$ cat config.mk
export PLATFORM = ihp-sg13g2
export DESIGN_NAME = counter_capture_fifo_flat
export DESIGN_NICKNAME = d
export VERILOG_FILES = /design/src/rtl/counter_capture_pkg.sv /design/src/rtl/counter_capture_fifo_if.sv /design/src/rtl/counter_capture_fifo_sync_fifo.sv /design/src/rtl/counter_capture_fifo.sv /design/src/flat_wrapper.sv
export SDC_FILE = /design/constraint.sdc
export NUM_CORES = 1
export LEC_CHECK = 0
export ABC_AREA = 1
export ABC_CLOCK_PERIOD_IN_PS = 2100
export BUFFER_PORTS_ARGS = -buffer_cell sg13g2_buf_1
export CELL_PAD_IN_SITES_DETAIL_PLACEMENT = 1
export CELL_PAD_IN_SITES_GLOBAL_PLACEMENT = 2
export CORE_MARGIN = 35
export CORE_UTILIZATION = 40
export DETAILED_ROUTE_END_ITERATION = 10
export PLACE_DENSITY_LB_ADDON = 0.1
export SYNTH_ARGS = -nofsm -noshare
export SYNTH_HDL_FRONTEND = slang
export SYNTH_SLANG_ARGS = --single-unit
$ cat constraint.sdc
create_clock -name i_clk -period 2.1 [get_ports i_clk]
set_input_delay 0.21 -clock i_clk [delete_from_list [all_inputs] [get_ports i_clk]]
set_output_delay 0.21 -clock i_clk [all_outputs]
set_load 0.01 [all_outputs]
$ cat src/rtl/counter_capture_pkg.sv
// Shared defaults and helpers for the counter capture FIFO.
package counter_capture_pkg;

    localparam int CC_WIDTH      = 16;
    localparam int CC_DEPTH      = 8;
    localparam int CC_MODE_RAW   = 0;
    localparam int CC_MODE_DELTA = 1;

    function automatic int cc_ptr_w(input int depth);
        return $clog2(depth);
    endfunction

endpackage

$ cat src/rtl/counter_capture_fifo_if.sv
// Capture-side inputs and valid/ready output bus of the counter capture FIFO.
interface counter_capture_fifo_if
    import counter_capture_pkg::*;
#(
    parameter int WIDTH = CC_WIDTH,
    parameter int DEPTH = CC_DEPTH
);
    logic [WIDTH-1:0]            i_value;
    logic                        i_capture;
    logic                        i_clear;
    logic [WIDTH-1:0]            o_data;
    logic                        o_valid;
    logic                        i_ready;
    logic [cc_ptr_w(DEPTH):0]    o_count;
    logic                        o_full;
    logic                        o_overflow;

    modport master (
        output i_value, i_capture, i_clear, i_ready,
        input  o_data, o_valid, o_count, o_full, o_overflow
    );

    modport slave (
        input  i_value, i_capture, i_clear, i_ready,
        output o_data, o_valid, o_count, o_full, o_overflow
    );
endinterface

$ cat src/rtl/counter_capture_fifo_sync_fifo.sv
// First-word fall-through synchronous FIFO with a registered head word,
// accepting a push while full when a pop happens in the same cycle.
module sync_fifo
    import counter_capture_pkg::*;
#(
    parameter int   WIDTH = CC_WIDTH,
    parameter int   DEPTH = CC_DEPTH,
    localparam int  PTR_W = cc_ptr_w(DEPTH),
    localparam int  CNT_W = PTR_W + 1
) (
    input  logic             i_clk,
    input  logic             i_reset,
    input  logic             i_flush,
    input  logic             i_push,
    input  logic             i_pop,
    input  logic [WIDTH-1:0] i_wdata,
    output logic [WIDTH-1:0] o_rdata,
    output logic [CNT_W-1:0] o_count,
    output logic             o_full,
    output logic             o_empty
);
    logic [WIDTH-1:0] mem [DEPTH];
    logic [PTR_W-1:0] wr_ptr_q, rd_ptr_q, rd_ptr_inc;
    logic [CNT_W-1:0] count_q, count_nxt;
    logic [WIDTH-1:0] head_q, head_nxt;
    logic             full, empty, push_ok, pop_ok;

    assign full       = (count_q == CNT_W'(DEPTH));
    assign empty      = (count_q == '0);
    assign pop_ok     = i_pop && !empty;
    assign push_ok    = i_push && (!full || pop_ok);
    assign rd_ptr_inc = rd_ptr_q + PTR_W'(1);

    // Head register mirrors mem[rd_ptr] so o_data is a flop output, and it
    // keeps its old value once the FIFO runs empty.
    always_comb begin
        count_nxt = count_q;
        head_nxt  = head_q;
        case ({push_ok, pop_ok})
            2'b10:   count_nxt = count_q + CNT_W'(1);
            2'b01:   count_nxt = count_q - CNT_W'(1);
            default: count_nxt = count_q;
        endcase
        if (push_ok && (empty || (count_q == CNT_W'(1) && pop_ok))) begin
            head_nxt = i_wdata;
        end else if (pop_ok && count_q > CNT_W'(1)) begin
            head_nxt = mem[rd_ptr_inc];
        end
    end

    always_ff @(posedge i_clk) begin
        if (push_ok) begin
            mem[wr_ptr_q] <= i_wdata;
        end
    end

    always_ff @(posedge i_clk) begin
        if (i_reset || i_flush) begin
            wr_ptr_q <= '0;
            rd_ptr_q <= '0;
            count_q  <= '0;
            head_q   <= '0;
        end else begin
            if (push_ok) wr_ptr_q <= wr_ptr_q + PTR_W'(1);
            if (pop_ok)  rd_ptr_q <= rd_ptr_inc;
            count_q <= count_nxt;
            head_q  <= head_nxt;
        end
    end

    assign o_rdata = head_q;
    assign o_count = count_q;
    assign o_full  = full;
    assign o_empty = empty;
endmodule

$ cat src/rtl/counter_capture_fifo.sv
// Snapshots the shared counter on each capture strobe (raw or delta since the
// last accepted capture) and queues the snapshots on a valid/ready output.
module counter_capture_fifo
    import counter_capture_pkg::*;
#(
    parameter int WIDTH      = CC_WIDTH,
    parameter int DEPTH      = CC_DEPTH,
    parameter int DELTA_MODE = CC_MODE_RAW
) (
    input  logic                  i_clk,
    input  logic                  i_reset,
    counter_capture_fifo_if.slave bus
);
    localparam int CNT_W = cc_ptr_w(DEPTH) + 1;

    logic [WIDTH-1:0] prev_q;
    logic [WIDTH-1:0] word;
    logic [WIDTH-1:0] head;
    logic [CNT_W-1:0] count;
    logic             full, empty, pop, push_acc, overflow_q;

    function automatic logic [WIDTH-1:0] delta_wrap(input logic [WIDTH-1:0] cur,
                                                    input logic [WIDTH-1:0] prv);
        return cur - prv;
    endfunction

    assign pop      = !empty && bus.i_ready && !bus.i_clear;
    assign push_acc = bus.i_capture && !bus.i_clear && (!full || pop);
    assign word     = (DELTA_MODE == CC_MODE_DELTA) ? delta_wrap(bus.i_value, prev_q)
                                                    : bus.i_value;

    sync_fifo #(
        .WIDTH (WIDTH),
        .DEPTH (DEPTH)
    ) u_fifo (
        .i_clk   (i_clk),
        .i_reset (i_reset),
        .i_flush (bus.i_clear),
        .i_push  (push_acc),
        .i_pop   (pop),
        .i_wdata (word),
        .o_rdata (head),
        .o_count (count),
        .o_full  (full),
        .o_empty (empty)
    );

    // A dropped capture leaves prev untouched so the next delta spans the gap.
    always_ff @(posedge i_clk) begin
        if (i_reset || bus.i_clear) begin
            prev_q     <= '0;
            overflow_q <= 1'b0;
        end else begin
            if (push_acc) prev_q <= bus.i_value;
            if (bus.i_capture && full && !pop) overflow_q <= 1'b1;
        end
    end

    assign bus.o_data     = head;
    assign bus.o_valid    = !empty;
    assign bus.o_count    = count;
    assign bus.o_full     = full;
    assign bus.o_overflow = overflow_q;
endmodule

$ cat src/flat_wrapper.sv
// flat-port wrapper written by rule: the top's interface ports become plain ports
module counter_capture_fifo_flat import counter_capture_pkg::*;
#(
    parameter int WIDTH      = CC_WIDTH,
    parameter int DEPTH      = CC_DEPTH,
    parameter int DELTA_MODE = CC_MODE_RAW
)
  (i_clk, i_reset, bus_i_value, bus_i_capture, bus_i_clear, bus_i_ready, bus_o_data, bus_o_valid, bus_o_count, bus_o_full, bus_o_overflow);
  counter_capture_fifo_if #(.WIDTH(WIDTH), .DEPTH(DEPTH)) bus_i ();
  input  logic i_clk;
  input  logic i_reset;
  input wire logic [$bits(bus_i.i_value)-1:0] bus_i_value;
  input wire logic [$bits(bus_i.i_capture)-1:0] bus_i_capture;
  input wire logic [$bits(bus_i.i_clear)-1:0] bus_i_clear;
  input wire logic [$bits(bus_i.i_ready)-1:0] bus_i_ready;
  output wire logic [$bits(bus_i.o_data)-1:0] bus_o_data;
  output wire logic [$bits(bus_i.o_valid)-1:0] bus_o_valid;
  output wire logic [$bits(bus_i.o_count)-1:0] bus_o_count;
  output wire logic [$bits(bus_i.o_full)-1:0] bus_o_full;
  output wire logic [$bits(bus_i.o_overflow)-1:0] bus_o_overflow;
  assign bus_i.i_value = bus_i_value;
  assign bus_i.i_capture = bus_i_capture;
  assign bus_i.i_clear = bus_i_clear;
  assign bus_i.i_ready = bus_i_ready;
  assign bus_o_data = bus_i.o_data;
  assign bus_o_valid = bus_i.o_valid;
  assign bus_o_count = bus_i.o_count;
  assign bus_o_full = bus_i.o_full;
  assign bus_o_overflow = bus_i.o_overflow;
  counter_capture_fifo #(.WIDTH(WIDTH), .DEPTH(DEPTH), .DELTA_MODE(DELTA_MODE)) u_core (.i_clk(i_clk), .i_reset(i_reset), .bus(bus_i));
endmodule
==> results_dict.tcl, run 1 <==
set metrics [dict create \
    run_status "finished with violations" \
    violations "fanout limit" \
    cts_max_path_buffers 3 \
    min_path_type "in -> reg" \
    rows 46 \
    gp_congestion 0.5102 \
    antenna_found_initial 0 \
    fill_cells 2156 \
    syn_inst 793 \
    yosysMostFrequentCell "nand2_1" \
    synth_cell_types 24 \
    crit_top_cell "buf_1" \
    cts_root_buf "buf_8" \
    synthTopCellsByArea "dfrbpq_1 (58%), nand2_1 (8.9%), o21ai_1 (8.0%), nand3_1 (5.0%), a22oi_1 (4.4%)" \
    worst-path-buf-inv 4 \
    drt-total-wl_mm 30.60 \
    p_total_mw 7.796 \
    yosysWarnings 1 \
    cts_buffers 49 \
    synth_flop_cell "dfrbpq_1" \
    port-buffer-count 43 \
    worst_slew_pin_slew_ns 0.5051 \
    finClkSkew_ns 0.003514 \
    wl_per_cell_microns 28.39 \
    crit_path_end_kind "flop" \
    drv_fanout 1 \
    grt_setup_unrepaired "false" \
    cts_htree_levels 5 \
    hold_ws_ns 0.04337 \
    globalRoute.totalOverflow 0 \
    wl_metal2_mm 15.52 \
    clock_latency_ns 0.37 \
    grt_pass1_vias 6708 \
    clock.fmax_ghz 0.5538 \
    seq_area_frac_synth_pct 58.46 \
    wl_metal4_microns 263 \
    syn_area_sq_mm 0.01299 \
    via_per_inst 5.742 \
    crit_path_start_kind "flop" \
    maxCapViolations 0 \
    cts_sinks 155 \
    slew_violations 0 \
    n_tap_cell 0 \
    crit_family "buffers and inverters" \
    finalNetCount 1096 \
    synth_top_area_share_pct 58.46 \
    die_area_sq_mm 0.06261 \
    crit_path_cell_trace "inv_1 > nand3_1 > nand3_1 > a21oi_2 > buf_1 > nand4_1 > buf_1 > buf_1 > o21ai_1" \
    ir_drop_v 0.01779 \
    dr.pass1.iters 4 \
    ff2ff_setup_slack_ns 0.29 \
    tns_ns 0 \
    path_clk_slew_ns 0.03 \
    grt_usage_pct 6.513 \
    slowest_stage "dfrbpq_1" \
    synthToLayoutAreaGrowth_pct 24.15 \
    ys_ff_latch 155 \
    wl_metal3_mm 14.81 \
    yosys.area.top_type "dfrbpq_1" \
    timing.final.crit_share_pct 85.99 \
    routed-via-count 6190 \
    maxSlewHeadroom_pct 79.86 \
    worstPathArrival_ns 2.03 \
    grt_max_degree 17 \
    setup_viol 0 \
    antenna_cells 0 \
    cpPeakStageDelay_ns 0.24 \
    syn_area_per_cell_sq_um 16.38 \
    initial_core_util_pct 41.51 \
    setup_ws_ns 0.2942 \
    die_width_microns 250.2 \
    critPathKind "reg -> reg" \
    yosys-top-cells-count "nand2_1 (160), dfrbpq_1 (155), o21ai_1 (115)" \
    drc 0 \
    hold_viol 0 \
    dieHeight_microns 250.2 \
    leakage_nw 923.6 \
    core_sq_mm 0.03130 \
    io_pins 44 \
    detail_route.iter0.violations 229 \
    place_hpwl_mm 23.92 \
    pre_cts_ws_ns 0.1569 \
    ant_nets 0 \
    cts_tree "built" \
    grt_pass1_wl_mm 46.76 \
    powerDensity_mw_per_mm2 483.4 \
    required_ns 2.33 \
    layout-drive-gt1-share_pct 6.957 \
    critPathMaxFanout 8 \
    fin_crit_ns 1.806 \
]
routing by layer:
| layer | part of all wire [%] | up-vias | GRT usage (%) |
|---|---|---|---|
| Metal3 | 48 | 51 | 11.48 |
| Metal2 | 51 | 2916 | 14.86 |
| Metal5 | 0 | - | 0 |
| Metal4 | 0.86 | 0 | 0.02064 |
| Metal1 | - | 3223 | - |
registers in the layout (all words and copies together) (netlist names):
name                    flops
u_core.u_fifo.wr_ptr_q      3
u_core.u_fifo.o_rdata      16
u_core.u_fifo.mem         128
u_core.u_fifo.o_count       4
u_core.u_fifo.rd_ptr_q      3
u_core.bus.o_overflow       1
stage by stage:
step | util, % | cell area [sq um] | std cells
2_1_floorplan | - | 14110 | 947
3_3_place_gp | 46.52 | 14560 | 1020
3_5_place_dp | 46.52 | 14560 | 1020
4_1_cts | 51.41 | 16090 | 1074
5_1_grt | 51.53 | 16130 | 1078
6_report | 51.53 | 16130 | 1078
cell type report:
type                    instances  area [sq um]  area share [%]
clock buffers                  49          1504           9.326
tie cells                     155          1125           6.975
flip-flops and latches        155          7593           47.08
clock inverters                 5         27.22          0.1687
repair buffers                131          1007           6.244
inverters                      49         272.2           1.687
multi-input cells             534          4600           28.52
placed cells by master, fill, tap and decap left out, drive strengths merged, types with 7 or more instances in the layout:
master | synthesis | routed
o21ai | 115 | 115
a21oi | 38 | 38
a22oi | 53 | 53
tiehi | 1 | 155
nand3 | 71 | 71
nor2b | 14 | 14
nor3 | 7 | 7
dfrbpq | 155 | 155
buf | 54 | 180
nand2 | 164 | 164
nor2 | 61 | 61
nand4 | 8 | 8
inv | 49 | 54
power by group:
part           internal [mW]  switching (mW)  total (mW)
clock                   2.26            1.01        3.27
combinational          0.102           0.204       0.307
sequential              4.16          0.0524        4.22
total                   6.53            1.26        7.80
timing repair:
| item | 4_1_cts | 5_1_grt |
|---|---|---|
| hold buffers | 0 | 0 |
| setup buffers | 0 | 4 |
| endpoints found under the hold margin | 0 | 0 |
| resized for setup | 0 | 0 |
| endpoints found under the setup margin | 0 | 20 |
final timing paths:
kind         cells past startpoint                      end                startpoint
max reg2reg                      9  u_core.u_fifo.mem[2][6]  u_core.u_fifo.o_count[2]
max                              9  u_core.u_fifo.mem[2][6]  u_core.u_fifo.o_count[2]
min reg2reg                      2  u_core.u_fifo.mem[5][5]   u_core.u_fifo.mem[5][5]
min                              3  u_core.u_fifo.mem[6][4]            bus_i_value[4]
kinds of logic (layout without fill, tap and decap cells):
logic type / Yosys count / count (layout) / synth area share, %
multiplexers: 1 / 1 / 0.1397
other: 1 / 155 / 0.05587
AO/OA/AOI/OAI: 206 / 206 / 15.15
buffers and inverters: 103 / 234 / 6.090
XOR/XNOR: 1 / 1 / 0.1117
AND/OR/NAND/NOR: 326 / 326 / 19.99
flip-flops: 155 / 155 / 58.46
worst reg2reg max path, stage delays in order (launching register included):
cell and delay (ns):
dfrbpq_1 0.24, inv_1 0.09, nand3_1 0.12, nand3_1 0.24
a21oi_2 0.18, buf_1 0.15, nand4_1 0.12, buf_1 0.19
buf_1 0.20, o21ai_1 0.13
Note: power is estimated with default switching activity, not from simulation.
==> run 2, diff against run 1 <==
Settings changed: MAX_ROUTING_LAYER set to Metal4.
==> results_dict.tcl, run 2 (same netlist as run 1, synthesis figures left out) <==
set metrics [dict create \
    run_status "finished with violations" \
    violations "fanout limit" \
    crit_family "simple AND/OR/NAND/NOR gates" \
    finClkSkew_ns 0.003064 \
    drt-total-wl_mm 30.52 \
    dieHeight_microns 250.2 \
    cts_htree_levels 5 \
    path_clk_slew_ns 0.03 \
    maxCapViolations 0 \
    grt_pass1_vias 6750 \
    wl_per_cell_microns 28.31 \
    synthToLayoutAreaGrowth_pct 24.15 \
    final_util_pct 51.53 \
    fill_cells 2158 \
    antenna_found_initial 0 \
    critPathKind "reg -> reg" \
    clock_power_share_pct 41.9 \
    worst-path-buf-inv 3 \
    initial_core_util_pct 41.51 \
    grt_setup_unrepaired "false" \
    cts_buffers 49 \
    min_path_type "in -> reg" \
    io_pins 44 \
    final_common_cell "nand2_1" \
    grt_usage_pct 8.995 \
    drc 0 \
    antenna_cells 0 \
    crit_path_start_kind "flop" \
    leakage_nw 923.2 \
    regMostFlops "u_core.u_fifo.mem" \
    critPathMaxFanout 8 \
    worst_slew_pin_slew_ns 0.5063 \
    ant_nets 0 \
    internal-power_mw 6.531 \
    clock_latency_ns 0.37 \
    via_per_inst 5.723 \
    powerDensity_mw_per_mm2 482.9 \
    cts_max_path_buffers 3 \
    power_switching_mw 1.256 \
    grt_pass1_wl_mm 46.92 \
    detail_route.iter0.violations 226 \
    crit_top_cell "nand3_1" \
    crit_path_end_kind "flop" \
    cts_tree "built" \
    core_sq_mm 0.03130 \
    grt_max_degree 17 \
    die_width_microns 250.2 \
    dr.pass1.iters 4 \
    gp_congestion 0.6309 \
    required_ns 2.34 \
    die_area_sq_mm 0.06261 \
    crit_path_cell_trace "inv_1 > nand3_1 > nand3_1 > nor2b_1 > buf_2 > buf_1 > nand3_1 > nand2_1 > nand2_1 > a21oi_1" \
    clock.fmax_ghz 0.5470 \
    worstPathArrival_ns 2.07 \
    layout_common_cells "nand2_1 (160), dfrbpq_1 (155), tiehi (155)" \
    drv_fanout 1 \
    slowest_stage "dfrbpq_1" \
    rows 46 \
    place_hpwl_mm 23.92 \
    setup_viol 0 \
    tns_ns 0 \
    cts_hold_buf 0 \
    slew_violations 0 \
    routed-via-count 6169 \
    switching_share_pct 16.13 \
    maxSlewHeadroom_pct 79.81 \
    fin_crit_ns 1.828 \
    layout-drive-gt1-share_pct 6.957 \
    timing.final.crit_share_pct 87.06 \
    cts_resized 0 \
    globalRoute.totalOverflow 0 \
    finalNetCount 1096 \
    ir_drop_v 0.01785 \
    cpPeakStageDelay_ns 0.24 \
    power_frac_seq_pct 54.2 \
    port-buffer-count 43 \
    largest_reg_flops 128 \
    pwr-share-comb_pct 3.9 \
    hold_viol 0 \
    n_tap_cell 0 \
    cts_sinks 155 \
    cts_root_buf "buf_8" \
]
[run 2: cell counts in the layout (fill, tap and decap cells not counted)]
No cell type changed its count.
[run 2: worst paths after layout]
check	startpoint	to	slack, ns	cells after the start
max	u_core.u_fifo.o_count[2]	u_core.u_fifo.o_rdata[10]	0.27	10
max reg2reg	u_core.u_fifo.o_count[2]	u_core.u_fifo.o_rdata[10]	0.27	10
min reg2reg	u_core.u_fifo.mem[5][5]	u_core.u_fifo.mem[5][5]	0.29	2
min	bus_i_value[4]	u_core.u_fifo.mem[6][4]	0.04	3
[run 2: stage by stage]
stage / hold slack [ns] / power [mW] / instances / instance area (sq um) / setup WS [ns]
2_1_floorplan: 0.2675 / 4.441 / 947 / 14110 / 0.7954
3_3_place_gp: 0.2777 / 4.539 / 1020 / 14560 / 0.2804
3_5_place_dp: 0.2817 / 4.550 / 1020 / 14560 / 0.1569
4_1_cts: 0.01567 / 7.825 / 1074 / 16090 / 0.1324
5_1_grt: 0.02053 / 8.032 / 1078 / 16130 / 0.07255
6_report: 0.03946 / 7.789 / 1078 / 16130 / 0.2718
[run 2: power groups by stage]
| stage | Sequential [mW] | Combinational [mW] | Clock, mW |
|---|---|---|---|
| floorplan | 4.23 | 0.208 | 0 |
| global placement | 4.25 | 0.291 | 0 |
| detailed placement | 4.25 | 0.301 | 0 |
| CTS | 4.22 | 0.303 | 3.30 |
| global route | 4.23 | 0.353 | 3.45 |
| finish | 4.22 | 0.306 | 3.26 |
[run 2: repair_timing]
item / 4_1_cts / 5_1_grt
endpoints found under the hold margin: 0 / 0
setup buffers: 0 / 4
setup endpoints to repair: 0 / 20
[run 2: cell type report]
class	count	area, sq um	share of cell area (%)
multi-input cells	534	4600	28.52
tie cells	155	1125	6.975
clock inverters	5	27.22	0.1687
inverters	49	272.2	1.687
repair buffers	131	1007	6.244
flip-flops and latches	155	7593	47.08
clock buffers	49	1504	9.326
[run 2: routing by layer]
metal | up-vias | global-route usage (%) | wire, microns
Metal2 | 2898 | 14.84 | 15540
Metal4 | 0 | 0.02064 | 217
Metal1 | 3221 | - | -
Metal3 | 50 | 11.48 | 14770
Metal5 | - | - | 0
[run 2: worst register-to-register path: cells and delay by family (launching register included)]
kind,cells,stage delay (ns)
AO/OA/AOI/OAI,1,0.07
buffers and inverters,3,0.49
AND/OR/NAND/NOR,6,0.89
flip-flops,1,0.24
==> run 3, diff against run 2 <==
--- a/config.mk
+++ b/config.mk
@@ -9,8 +9,9 @@
 export ABC_CLOCK_PERIOD_IN_PS = 2100
 export BUFFER_PORTS_ARGS = -buffer_cell sg13g2_buf_1
+export CAP_MARGIN = 15
 export CELL_PAD_IN_SITES_DETAIL_PLACEMENT = 1
 export CELL_PAD_IN_SITES_GLOBAL_PLACEMENT = 2
 export CORE_MARGIN = 35
-export CORE_UTILIZATION = 40
+export CORE_UTILIZATION = 44
 export DETAILED_ROUTE_END_ITERATION = 10
 export MAX_ROUTING_LAYER = Metal4
==> constraint.sdc (replaced) <==
create_clock -name i_clk -period 2.1 [get_ports i_clk]
set_input_delay 0 -clock i_clk [delete_from_list [all_inputs] [get_ports i_clk]]
set_output_delay 0 -clock i_clk [all_outputs]
set_load 0.01 [all_outputs]
==> results_dict.tcl, run 3 (same netlist as run 1, synthesis figures left out) <==
set metrics [dict create \
    regToRegStartpoint "u_core.u_fifo.o_count[0]" \
    worstPathArrival_ns 2.07 \
    via_per_inst 5.737 \
    cts_hold_buf 18 \
    run_status "finished with violations" \
    crit_start "u_core.u_fifo.o_count[0]" \
    place_hpwl_mm 23.33 \
    p_total_mw 7.833 \
    globalRoute.totalOverflow 0 \
    crit_path_cell_trace "nor2_2 > nand3_1 > nand3_1 > nor2b_1 > buf_1 > buf_1 > nand3_1 > nand2_1 > nor2_1 > nor2_1" \
    layout_common_cells "nand2_1 (160), dfrbpq_1 (155), tiehi (155)" \
    worst_slew_pin_slew_ns 0.5306 \
    cts_buffers 49 \
    die_width_microns 241.8 \
    grt_setup_unrepaired "false" \
    core_sq_mm 0.02850 \
    antenna_cells 0 \
    rows 44 \
    regMostFlops "u_core.u_fifo.mem" \
    final_common_cell "nand2_1" \
    finClkSkew_ns 0.004160 \
    dieHeight_microns 241.8 \
    cts_max_path_buffers 3 \
    io_pins 44 \
    n_tap_cell 0 \
    path_depth 10 \
    clock.fmax_ghz 0.5482 \
    port-buffer-count 43 \
    grt_pass1_vias 6592 \
    critPathMaxFanout 8 \
    ff2ff_setup_slack_ns 0.28 \
    path_clk_slew_ns 0.03 \
    fill_cells 1895 \
    hold_viol 0 \
    die_area_sq_mm 0.05848 \
    detail_route.iter0.violations 267 \
    dr.pass1.iters 4 \
    r2r_end "u_core.u_fifo.o_rdata[7]" \
    layout-drive-gt1-share_pct 6.239 \
    drc 0 \
    fin_crit_ns 1.824 \
    grt_usage_pct 9.527 \
    leakage_nw 741.2 \
    powerDensity_mw_per_mm2 478.7 \
    tns_ns 0 \
    grt_max_degree 17 \
    cp-endpoint "u_core.u_fifo.o_rdata[7]" \
    crit_path_start_kind "flop" \
    timing.final.crit_share_pct 86.86 \
    cts_setup_buffers 0 \
    initial_core_util_pct 45.58 \
    largest_reg_flops 128 \
    drt-total-wl_mm 30.42 \
    ir_drop_v 0.01797 \
    grt_pass1_wl_mm 46.65 \
    r2r_cells 10 \
    cpPeakStageDelay_ns 0.28 \
    slowest_stage "nand3_1" \
    violations "fanout limit" \
    cts_htree_levels 5 \
    drv_fanout 1 \
    critPathKind "reg -> reg" \
    antenna_found_initial 0 \
    synthToLayoutAreaGrowth_pct 25.96 \
    required_ns 2.34 \
    worst-path-buf-inv 2 \
    hold_path_depth 5 \
    wl_per_cell_microns 27.91 \
    finalNetCount 1108 \
    crit_top_cell "nand3_1" \
    maxCapViolations 0 \
    cts_tree "built" \
    cts_resized 0 \
    cts_sinks 155 \
    crit_path_end_kind "flop" \
    slew_violations 0 \
    ant_nets 0 \
    min_path_type "in -> reg" \
    gp_congestion 0.6214 \
    routed-via-count 6253 \
    crit_family "simple AND/OR/NAND/NOR gates" \
    cts_root_buf "buf_8" \
    maxSlewHeadroom_pct 78.84 \
    setup_viol 0 \
    clock_latency_ns 0.37 \
]
## run 3: cell count changes in the layout (fill, tap and decap cells not counted), sizes merged
cell / previous run / this run
buf: 180 / 174
dlygate4sd3: 0 / 18
## run 3: per-stage QoR
| stage | util, % | cells | cell area (sq um) | hold WS, ns | worst slack, ns |
|---|---|---|---|---|---|
| 2_1_floorplan | - | 947 | 14110 | 0.09939 | 0.7954 |
| 3_3_place_gp | 51.01 | 1018 | 14540 | 0.2148 | 0.3786 |
| 6_report | 57.42 | 1090 | 16360 | 0.04187 | 0.2759 |
| 3_5_place_dp | 51.01 | 1018 | 14540 | 0.2210 | 0.3020 |
| 4_1_cts | 57.42 | 1090 | 16360 | 0.004986 | 0.2994 |
| 5_1_grt | 57.42 | 1090 | 16360 | 0.05594 | 0.1076 |
## run 3: how the worst min path moves through the flow
stage,start,end
final,bus_i_value[9],u_core.u_fifo.o_rdata[9]
after floorplan,bus_i_value[13],u_core.u_fifo.mem[6][13]
after global placement,bus_i_value[2],u_core.u_fifo.mem[6][2]
after detailed placement,bus_i_value[2],u_core.u_fifo.mem[6][2]
after global routing,bus_i_value[10],u_core.u_fifo.o_rdata[10]
after CTS,bus_i_value[10],u_core.u_fifo.o_rdata[10]
## run 3: final cells by class
class / instances / area [sq um] / share of cell area, %
Clock inverter: 5 / 27.22 / 0.1663
Tie cell: 155 / 1125 / 6.874
Multi-Input combinational cell: 534 / 4600 / 28.11
Clock buffer: 49 / 1504 / 9.192
Timing Repair Buffer: 143 / 1243 / 7.595
Sequential cell: 155 / 7593 / 46.40
Inverter: 49 / 272.2 / 1.663
## run 3: where the power goes
group | switching (mW) | total (mW) | internal (mW)
logic | 0.210 | 0.330 | 0.119
clock network | 1.02 | 3.29 | 2.26
registers | 0.0517 | 4.22 | 4.16
total | 1.28 | 7.83 | 6.55
## run 3: routing by layer
layer	up-vias	routed length, microns	GRT usage [%]	share of wire [%]
Metal1	3246	-	-	-
Metal5	-	0	-	0
Metal4	0	564	0.02939	1.9
Metal2	2925	15870	16.65	52
Metal3	82	13980	11.42	46
## run 3: worst register-to-register path: stages (launching register included)
cell      delay, ns
dfrbpq_1       0.24
nor2_2         0.09
nand3_1        0.11
nand3_1        0.16
nor2b_1        0.14
buf_1          0.24
buf_1          0.25
nand3_1        0.28
nand2_1        0.09
nor2_1         0.05
nor2_1         0.05
